--- config.mk ---
export PLATFORM = asap7
export DESIGN_NAME = pri_enc_rr
export DESIGN_NICKNAME = d
export VERILOG_FILES = /design/src/rtl/pri_enc_pkg.sv /design/src/rtl/pri_rr_find.sv /design/src/rtl/pri_enc_rr.sv
export SDC_FILE = /design/constraint.sdc
export NUM_CORES = 1
export LEC_CHECK = 0
export BUFFER_PORTS_ARGS = -buffer_cell BUFx2_ASAP7_75t_R
export CORE_UTILIZATION = 45
export CORNER = BC
export DETAILED_ROUTE_END_ITERATION = 8
export GPL_TIMING_DRIVEN = 1
export HOLD_SLACK_MARGIN = 10.0
export PLACE_DENSITY = 0.74
export SLEW_MARGIN = 20
export SYNTH_ARGS = -nofsm -noshare
export SYNTH_HDL_FRONTEND = slang
export SYNTH_SLANG_ARGS = --single-unit
--- constraint.sdc ---
# times in ps, capacitances in fF
create_clock -name Clock -period 185 [get_ports Clock]
set_input_delay 0 -clock Clock [delete_from_list [all_inputs] [get_ports Clock]]
set_output_delay 0 -clock Clock [all_outputs]
set_load 2 [all_outputs]
--- src/rtl/pri_enc_pkg.sv ---
// Shared constants and index helpers for the registered priority encoder.
package pri_enc_pkg;

  localparam int MODE_FIXED = 0;
  localparam int MODE_RR    = 1;

  // Decrement an index with wrap at n instead of at a power of two.
  function automatic int idx_dec_wrap(input int idx, input int n);
    return (idx == 0) ? n - 1 : idx - 1;
  endfunction

endpackage

--- src/rtl/pri_rr_find.sv ---
// Combinational rotating priority search: bit 'start' has top priority,
// then start-1 down to 0, then N-1 down to start+1.
module pri_rr_find #(
  parameter int N = 8,
  localparam int W = $clog2(N)
) (
  input  logic [N-1:0] d,
  input  logic [W-1:0] start,
  output logic [W-1:0] q,
  output logic         v,
  output logic [N-1:0] g
);

  localparam logic [W:0]   N_EXT = (W+1)'(N);
  localparam logic [N-1:0] ONE   = N'(1);

  logic [W:0]     shift_amt;
  logic [2*N-1:0] dd;
  logic [N-1:0]   rot;
  logic [W-1:0]   hit;
  logic [W:0]     sum;
  logic [W:0]     sum_wrap;

  always_comb begin
    // Rotate right by start+1 so d[start] lands at position N-1.
    shift_amt = {1'b0, start} + 1'b1;
    dd        = {d, d} >> shift_amt;
    rot       = dd[N-1:0];
    hit       = '0;
    for (int j = 0; j < N; j++) begin
      if (rot[j]) hit = W'(j);
    end
    v        = |rot;
    // Undo the rotation; the sum never reaches 2N so one subtraction wraps it.
    sum      = {1'b0, hit} + {1'b0, start} + 1'b1;
    sum_wrap = (sum >= N_EXT) ? (sum - N_EXT) : sum;
    q        = v ? sum_wrap[W-1:0] : '0;
    g        = v ? (ONE << q) : '0;
  end

endmodule

--- src/rtl/pri_enc_rr.sv ---
// Registered priority encoder with optional round-robin priority and
// valid/ready handshakes on both sides.
module pri_enc_rr
  import pri_enc_pkg::*;
#(
  parameter int N    = 8,
  parameter int MODE = MODE_FIXED,
  localparam int W   = $clog2(N)
) (
  input  logic         Clock,
  input  logic         Reset_n,
  input  logic         in_valid,
  output logic         in_ready,
  input  logic [N-1:0] d,
  output logic         out_valid,
  input  logic         out_ready,
  output logic [W-1:0] q,
  output logic         v,
  output logic [N-1:0] g,
  output logic [W-1:0] ptr
);

  localparam logic [W-1:0] PTR_INIT = W'(N - 1);

  logic         out_valid_reg;
  logic [W-1:0] q_reg;
  logic         v_reg;
  logic [N-1:0] g_reg;
  logic [W-1:0] ptr_reg;
  logic [W-1:0] ptr_next;

  logic [W-1:0] start;
  logic [W-1:0] find_q;
  logic         find_v;
  logic [N-1:0] find_g;
  logic         accept;

  // Fixed mode is the rotating search with the top priority pinned at N-1.
  assign start = (MODE == MODE_RR) ? ptr_reg : PTR_INIT;

  pri_rr_find #(.N(N)) u_find (
    .d     (d),
    .start (start),
    .q     (find_q),
    .v     (find_v),
    .g     (find_g)
  );

  assign in_ready = !out_valid_reg || out_ready;
  assign accept   = in_valid && in_ready;

  always_comb begin
    ptr_next = ptr_reg;
    if (MODE == MODE_RR && accept && find_v) begin
      ptr_next = W'(idx_dec_wrap(int'(find_q), N));
    end
  end

  always_ff @(posedge Clock or negedge Reset_n) begin
    if (!Reset_n) begin
      out_valid_reg <= 1'b0;
      q_reg         <= '0;
      v_reg         <= 1'b0;
      g_reg         <= '0;
      ptr_reg       <= PTR_INIT;
    end else begin
      ptr_reg <= ptr_next;
      if (accept) begin
        out_valid_reg <= 1'b1;
        q_reg         <= find_q;
        v_reg         <= find_v;
        g_reg         <= find_g;
      end else if (out_ready) begin
        out_valid_reg <= 1'b0;
      end
    end
  end

  assign out_valid = out_valid_reg;
  assign q         = q_reg;
  assign v         = v_reg;
  assign g         = g_reg;
  assign ptr       = ptr_reg;

endmodule

==> results.toml, run 1 <==
[pwr]
powerDensity_nw_per_um2 = 13700
total_power_mw = 0.219
leakagePower_nw = 8.02
peakVddDrop_mv = 6.15

[route]
drc = 0
wl_per_cell_um = 1.25
first_pass_iters = 3
antenna_left = 0
dr.first_iter.drc_count = 24
num_vias = 915
routed_wl_um = 226
drt-vias-per-instance = 5.06

[synth]
syn_inst = 75
yosysSeqAreaShare = 0.483
yosysTopAreaCell = "DFFASRHQNx1"
ys_ff_latch = 13
netlist.area_leader.share = 0.483
synth_area_um2 = 10.2
ys_top_cells_by_area = "DFFASRHQNx1, INVx1, OAI22x1"
synth.avg_cell_area_um2 = 0.136
ys_warn_count = 1
synth_cell_types = 26

[final_layout]
seq_area_um2 = 4.93
nets = 160
fill_cells = 115
mostFrequentLayoutCell = "BUFx2"
fin_cells = 181
final_cell_mix = "BUFx2, INVx1, TIEHIx1"
num_antenna_cells = 0
largest_reg_flops = 8
drive_above_1_share = 0.490
area_delta_synth_final_pct = 56.0
multi_input_area_um2 = 3.91

[timing]
hold_slack_ps = 12.8
relSlewSlack = 0.797
fmax_mhz = 6000
final-hold-violation-count = 0
tns_ps = 0
drv_slew = 0
setup-violations-final = 0
worst_slew_pin_slew_ps = 65.0
grt_setup_unrepaired = "no"
post-route-min-period_ps = 167
fin_worst_skew_ps = 1.59
finalCritPeriodShare = 0.901

[floorplan]
core-area_um2 = 21.6
die_h_um = 6.76
num_io_pins = 29
die_w_um = 6.76
die_area_um2 = 45.7
num_rows = 17
initial_core_util = 0.473

[grt]
grt_use_total = 0.0683
grt_pass1_wl_um = 383
grt_pass1_vias = 952
grt.overflow.total = 0
grt_max_degree = 14

[placement]
dp_cells = 144
gp_congestion = 0.480
place_hpwl_um = 154
port_buffers = 25

[hold_path]
min_path_type = "in -> reg"

[critical_path]
critPathSlowestCell = "DFFASRHQNx1"
crit_arrival_ps = 185
critPathLaunchType = "flop"
cpMostUsedCell = "BUFx2"
cpPeakStageDelay_ps = 49
cp_cell_sequence = "OAI21x1, OR4x2, BUFx2, OAI22x1, BUFx2"
crit_type = "reg -> reg"
cp_max_fo = 12
end_kind = "flop"
required_ps = 203

[cts]
cts.path.max_buffers = 2
cts_hold_buf = 33
post-cts-setup-buffer-count = 0
clockRootBuffer = "BUFx2"
cts_buffers = 3
path_clk_slew_ps = 17
cts-resized-gates = 0
clk_latency_ps = 30
cts.sinks = 13
htree_num_levels = 1
cts_tree = "done"

[flow_run]
cap_violations = 0

[status]
status = "completed"
per-stage QoR:
stage	util	cell area, um^2	setup WS [ps]
floorplan	-	10.9	45.0
detailed placement	0.613	13.2	40.4
finish	0.738	15.9	18.4
CTS	0.738	15.9	19.6
global route	0.738	15.9	14.2
global placement	0.613	13.2	42.4
cell usage after synthesis, drive strengths merged:
| cell type | count |
|---|---|
| BUF | 5 |
| NAND2 | 3 |
| OR5 | 2 |
| AND3 | 1 |
| AO221 | 1 |
| AO21 | 4 |
| TIEHI | 1 |
| AOI21 | 2 |
| AND4 | 1 |
| OR2 | 2 |
| OA21 | 2 |
| AO22 | 1 |
| OAI21 | 3 |
| OR3 | 2 |
| DFFASRHQN | 13 |
| OR4 | 3 |
| NOR2 | 3 |
| INV | 20 |
| AND2 | 2 |
| OAI22 | 3 |
| OA22 | 1 |
report_power, final:
group	internal [mW]	switching [mW]	leakage (nW)	total, mW
Clock	0.0288	0.0348	0.174	0.0636
Combinational	0.0321	0.0348	6.38	0.0670
Sequential	0.0842	0.00396	1.47	0.0882
path summary, 6_finish.rpt:
path | to | start | slack [ps] | cells past startpoint
max in group asynchronous | g[4] | Reset_n | 158 | 5
hold / removal | out_valid | out_ready | 13 | 5
hold reg to reg | g[2] | g[2] | 39 | 1
setup reg to reg | g[1] | out_valid | 18 | 5
min in group asynchronous | g[1] | Reset_n | 15 | 5
setup / recovery | g[1] | out_valid | 18 | 5
cell type report:
type,instances,share of cell area
clock buffer,4,0.0183
timing repair buffer,58,0.266
tie,16,0.0440
sequential,13,0.310
inverter,20,0.0549
tap,34,0.0623
multi-input combinational,36,0.245
critical path, delay by kind of cell (launching register included):
kind / cells / cell delay [ps]
compound gates: 2 / 38
buf+inv: 2 / 30
flops: 1 / 49
simple gates: 1 / 37
routing by layer:
| metal | GRT usage | share of wire | wire, um | vias up |
|---|---|---|---|---|
| M2 | 0.122 | 0.31 | 71 | 470 |
| M6 | 0 | 0 | 0 | 0 |
| M4 | 0.0308 | 0.093 | 21 | 23 |
| M3 | 0.146 | 0.50 | 114 | 55 |
| M5 | 0.0355 | 0.084 | 19 | 0 |
| M1 | - | - | - | 367 |
| M7 | 0 | 0 | 0 | - |
cell families after synthesis:
logic type,count (synthesis),share of synthesized area
AO/OA/AOI/OAI,17,0.199
AND/OR/NAND/NOR,19,0.184
other,1,0.00429
buffers and inverters,25,0.130
flip-flops,13,0.483
Power figures use the tool's default switching activity.
==> run 2: changes to the inputs <==
--- a/config.mk
+++ b/config.mk
@@ -12,6 +12,7 @@
 export GPL_TIMING_DRIVEN = 1
 export HOLD_SLACK_MARGIN = 10.0
 export PLACE_DENSITY = 0.74
+export REMOVE_ABC_BUFFERS = 1
 export SLEW_MARGIN = 20
 export SYNTH_ARGS = -nofsm -noshare
 export SYNTH_HDL_FRONTEND = slang
==> results.toml, run 2 (same netlist as run 1, synthesis figures left out) <==
[cts]
post-cts-setup-buffer-count = 0
path_clk_slew_ps = 17
cts.sinks = 13
cts_buffers = 3
htree_num_levels = 1
cts.path.max_buffers = 2
clk_latency_ps = 30
clockRootBuffer = "BUFx2"
cts_hold_buf = 30
cts_tree = "done"
cts-resized-gates = 0

[route]
first_pass_iters = 2
routed_wl_um = 219
drc = 0
dr.first_iter.drc_count = 6
num_vias = 915
wl_per_cell_um = 1.23
drt-vias-per-instance = 5.14
antenna_left = 0

[grt]
grt_pass1_wl_um = 368
grt.overflow.total = 0
grt_max_degree = 14
grt_pass1_vias = 968
grt_use_total = 0.0649

[critical_path]
required_ps = 203
critPathLaunchType = "flop"
reg2reg_slack_ps = 18
cp_max_fo = 12
timing.rr.end = "g[0]"
crit_arrival_ps = 186
crit_type = "reg -> reg"
rr_startpoint = "out_valid"
reg2regPathDepth = 5
end_kind = "flop"

[placement]
place_hpwl_um = 153
place_area_um2 = 13.2
gp_congestion = 0.468
port_buffers = 25

[floorplan]
num_rows = 17
initial_core_util = 0.473
core-area_um2 = 21.6
die_area_um2 = 45.7
die_w_um = 6.76
die_h_um = 6.76
num_io_pins = 29

[pwr]
powerDensity_nw_per_um2 = 13900
peakVddDrop_mv = 6.83
leakagePower_nw = 7.70

[timing]
finalCritPeriodShare = 0.904
fin_worst_skew_ps = 1.41
drv_slew = 0
relSlewSlack = 0.798
post-route-min-period_ps = 167
setup-violations-final = 0
tns_ps = 0
grt_setup_unrepaired = "no"
final-hold-violation-count = 0
worst_slew_pin_slew_ps = 64.8
fmax_mhz = 5980

[status]
status = "completed"

[hold_path]
min_to = "g[1]"
min-delay-start = "d[2]"
min_path_cells = 5
min_path_type = "in -> reg"

[final_layout]
largest_reg_flops = 8
mostFrequentLayoutCell = "BUFx2"
nets = 157
area_delta_synth_final_pct = 53.9
drive_above_1_share = 0.479
num_antenna_cells = 0
final_cell_mix = "BUFx2, INVx1, TIEHIx1"
final_area_um2 = 15.7

[flow_run]
cap_violations = 0
## run 2: cell types whose count changed in the layout (fill, tap and decap cells not counted)
cell	change
BUFx2	-3
## run 2: worst max path at each step
stage / start / slack, ps / endpoint / depth (start not counted)
floorplan: out_valid / 48 / v / 3
global placement: out_valid / 41 / v / 3
detailed placement: out_valid / 40 / v / 3
CTS: out_valid / 20 / g[0] / 5
global route: out_valid / 13 / g[0] / 5
finish: out_valid / 18 / g[0] / 5
## run 2: metal layers
metal / global-route usage / vias to the layer above / wire, um / share of wire
M6: 0 / 0 / 0 / 0
M1: - / 361 / - / -
M2: 0.112 / 476 / 67 / 0.31
M7: 0 / - / 0 / 0
M5: 0.0325 / 0 / 18 / 0.082
M4: 0.0269 / 25 / 20 / 0.091
M3: 0.145 / 53 / 112 / 0.51
## run 2: cell type report
type                            count  area [um^2]
Fill cell                         116         5.86
Sequential cell                    13         4.93
Timing Repair Buffer               55         4.01
Multi-Input combinational cell     36         3.91
Tap cell                           34        0.991
Inverter                           20        0.875
Tie cell                           16        0.700
Clock buffer                        4        0.292
## run 2: where the power goes
part	internal [mW]	switching, mW	total [mW]
clock	0.0288	0.0350	0.0637
combinational	0.0320	0.0346	0.0666
sequential	0.0842	0.00393	0.0882
## run 2: critical path: stages, from the launching register on
cell         delay (ps)
DFFASRHQNx1          49
OAI21x1              27
OR5x1                37
BUFx2                15
OAI22x1               9
BUFx2                15
## run 2: through the flow
step | total power, mW | instances | utilization | hold slack, ps | setup WS [ps]
2_1_floorplan | 0.122 | 85 | - | -16.9 | 47.8
3_3_place_gp | 0.143 | 144 | 0.613 | 4.62 | 41.3
3_5_place_dp | 0.143 | 144 | 0.613 | 4.54 | 40.4
4_1_cts | 0.219 | 178 | 0.728 | 10.3 | 19.9
5_1_grt | 0.226 | 178 | 0.728 | 11.9 | 13.1
6_report | 0.219 | 178 | 0.728 | 11.6 | 17.8
==> run 3: changes to the inputs <==
--- a/config.mk
+++ b/config.mk
@@ -6,12 +6,14 @@
 export NUM_CORES = 1
 export LEC_CHECK = 0
 export BUFFER_PORTS_ARGS = -buffer_cell BUFx2_ASAP7_75t_R
-export CORE_UTILIZATION = 45
+export CELL_PAD_IN_SITES_DETAIL_PLACEMENT = 0
+export CELL_PAD_IN_SITES_GLOBAL_PLACEMENT = 1
+export CORE_UTILIZATION = 37
 export CORNER = BC
 export DETAILED_ROUTE_END_ITERATION = 8
 export GPL_TIMING_DRIVEN = 1
 export HOLD_SLACK_MARGIN = 10.0
-export PLACE_DENSITY = 0.74
+export PLACE_DENSITY_LB_ADDON = 0.1
 export REMOVE_ABC_BUFFERS = 1
 export SLEW_MARGIN = 20
 export SYNTH_ARGS = -nofsm -noshare
==> results.toml, run 3 (same netlist as run 1, synthesis figures left out) <==
[status]
status = "completed"

[cts]
cts_buffers = 3
path_clk_slew_ps = 18
cts_hold_buf = 29
cts_tree = "done"
post-cts-setup-buffer-count = 0
clk_latency_ps = 30
cts.path.max_buffers = 2
clockRootBuffer = "BUFx2"
cts-resized-gates = 0
htree_num_levels = 1
cts.sinks = 13

[route]
drt-vias-per-instance = 4.83
drc = 0
antenna_left = 0
wl_per_cell_um = 1.09
num_vias = 875
routed_wl_um = 198
first_pass_iters = 2
dr.first_iter.drc_count = 19

[critical_path]
cpPeakStageDelay_ps = 49
crit_type = "reg -> reg"
cpLargestDelayFamily = "flip-flops"
cp_max_fo = 12
critPathLaunchType = "flop"
crit_buf_inv = 2
end_kind = "flop"
crit_arrival_ps = 185
cpMostUsedCell = "BUFx2"
required_ps = 203
critPathSlowestCell = "DFFASRHQNx1"
cp_cell_sequence = "OAI21x1, OR5x1, BUFx2, OAI22x1, BUFx2"

[timing]
fin_worst_skew_ps = 1.71
final-hold-violation-count = 0
post-route-min-period_ps = 168
relSlewSlack = 0.805
tns_ps = 0
hold_slack_ps = 10.5
setup-violations-final = 0
setup_ws_ps = 17.5
drv_slew = 0
fmax_mhz = 5970
finalCritPeriodShare = 0.906
worst_slew_pin_slew_ps = 62.4
grt_setup_unrepaired = "no"

[grt]
grt_max_degree = 14
grt_pass1_wl_um = 350
grt_use_m4 = 0.0260
grt_use_total = 0.0518
grt.overflow.total = 0
top_usage_layer = "M3"
use_m2 = 0.101
grt_pass1_vias = 920
use_m3 = 0.104

[final_layout]
final_cell_mix = "BUFx2, INVx1, TIEHIx1"
drive_above_1_share = 0.476
largest_reg_flops = 8
num_antenna_cells = 0
nets = 156
mostFrequentLayoutCell = "BUFx2"
area_delta_synth_final_pct = 54.3

[pwr]
total_power_mw = 0.217
leakagePower_nw = 7.66
peakVddDrop_mv = 5.79
powerDensity_nw_per_um2 = 13800

[floorplan]
die_h_um = 7.25
core-area_um2 = 26.6
die_w_um = 7.25
num_rows = 19
die_area_um2 = 52.6
num_io_pins = 29
initial_core_util = 0.384

[placement]
gp_congestion = 0.477
place_ws_ps = 39.7
port_buffers = 25
place_hpwl_um = 150

[flow_run]
cap_violations = 0

[hold_path]
min_path_type = "in -> reg"
==> run 3: layout make-up <==
type	count	area, um^2
clock buffers	4	0.292
fillers	175	10.8
inverters	20	0.875
multi-input cells	36	3.91
flip-flops and latches	13	4.93
well taps	38	1.11
tie cells	16	0.700
repair buffers	54	3.94
==> run 3: through the flow <==
step	cell area, um^2	util	cells
detailed placement	13.3	0.502	148
floorplan	10.4	-	85
finish	15.7	0.592	181
global placement	13.3	0.502	148
CTS	15.7	0.592	181
global route	15.7	0.592	181
==> run 3: where the power goes <==
part           internal [mW]  leakage, nW  switching (mW)
Combinational         0.0316         6.02          0.0339
Sequential            0.0842         1.47         0.00391
Clock                 0.0288        0.174          0.0342
Total                  0.145         7.66          0.0720
==> run 3: final timing paths <==
check / startpoint / to / slack (ps) / depth (start not counted)
min: d[7] / g[6] / 10 / 5
max in group asynchronous: Reset_n / q[1] / 158 / 5
max: out_valid / g[0] / 17 / 5
min in group asynchronous: Reset_n / g[0] / 16 / 5
max reg2reg: out_valid / g[0] / 17 / 5
min reg2reg: g[2] / g[2] / 39 / 1
==> run 3: per-layer routing <==
layer	routed length, um	up-vias
M1	-	359
M3	94	44
M2	69	451
M5	14	0
M7	0	-
M6	0	0
M4	20	21
==> run 3: tightest hold or removal path, stage by stage <==
cell    delay (ps)
BUFx2           10
BUFx2           13
INVx1            7
AND3x1          12
AO21x1          12
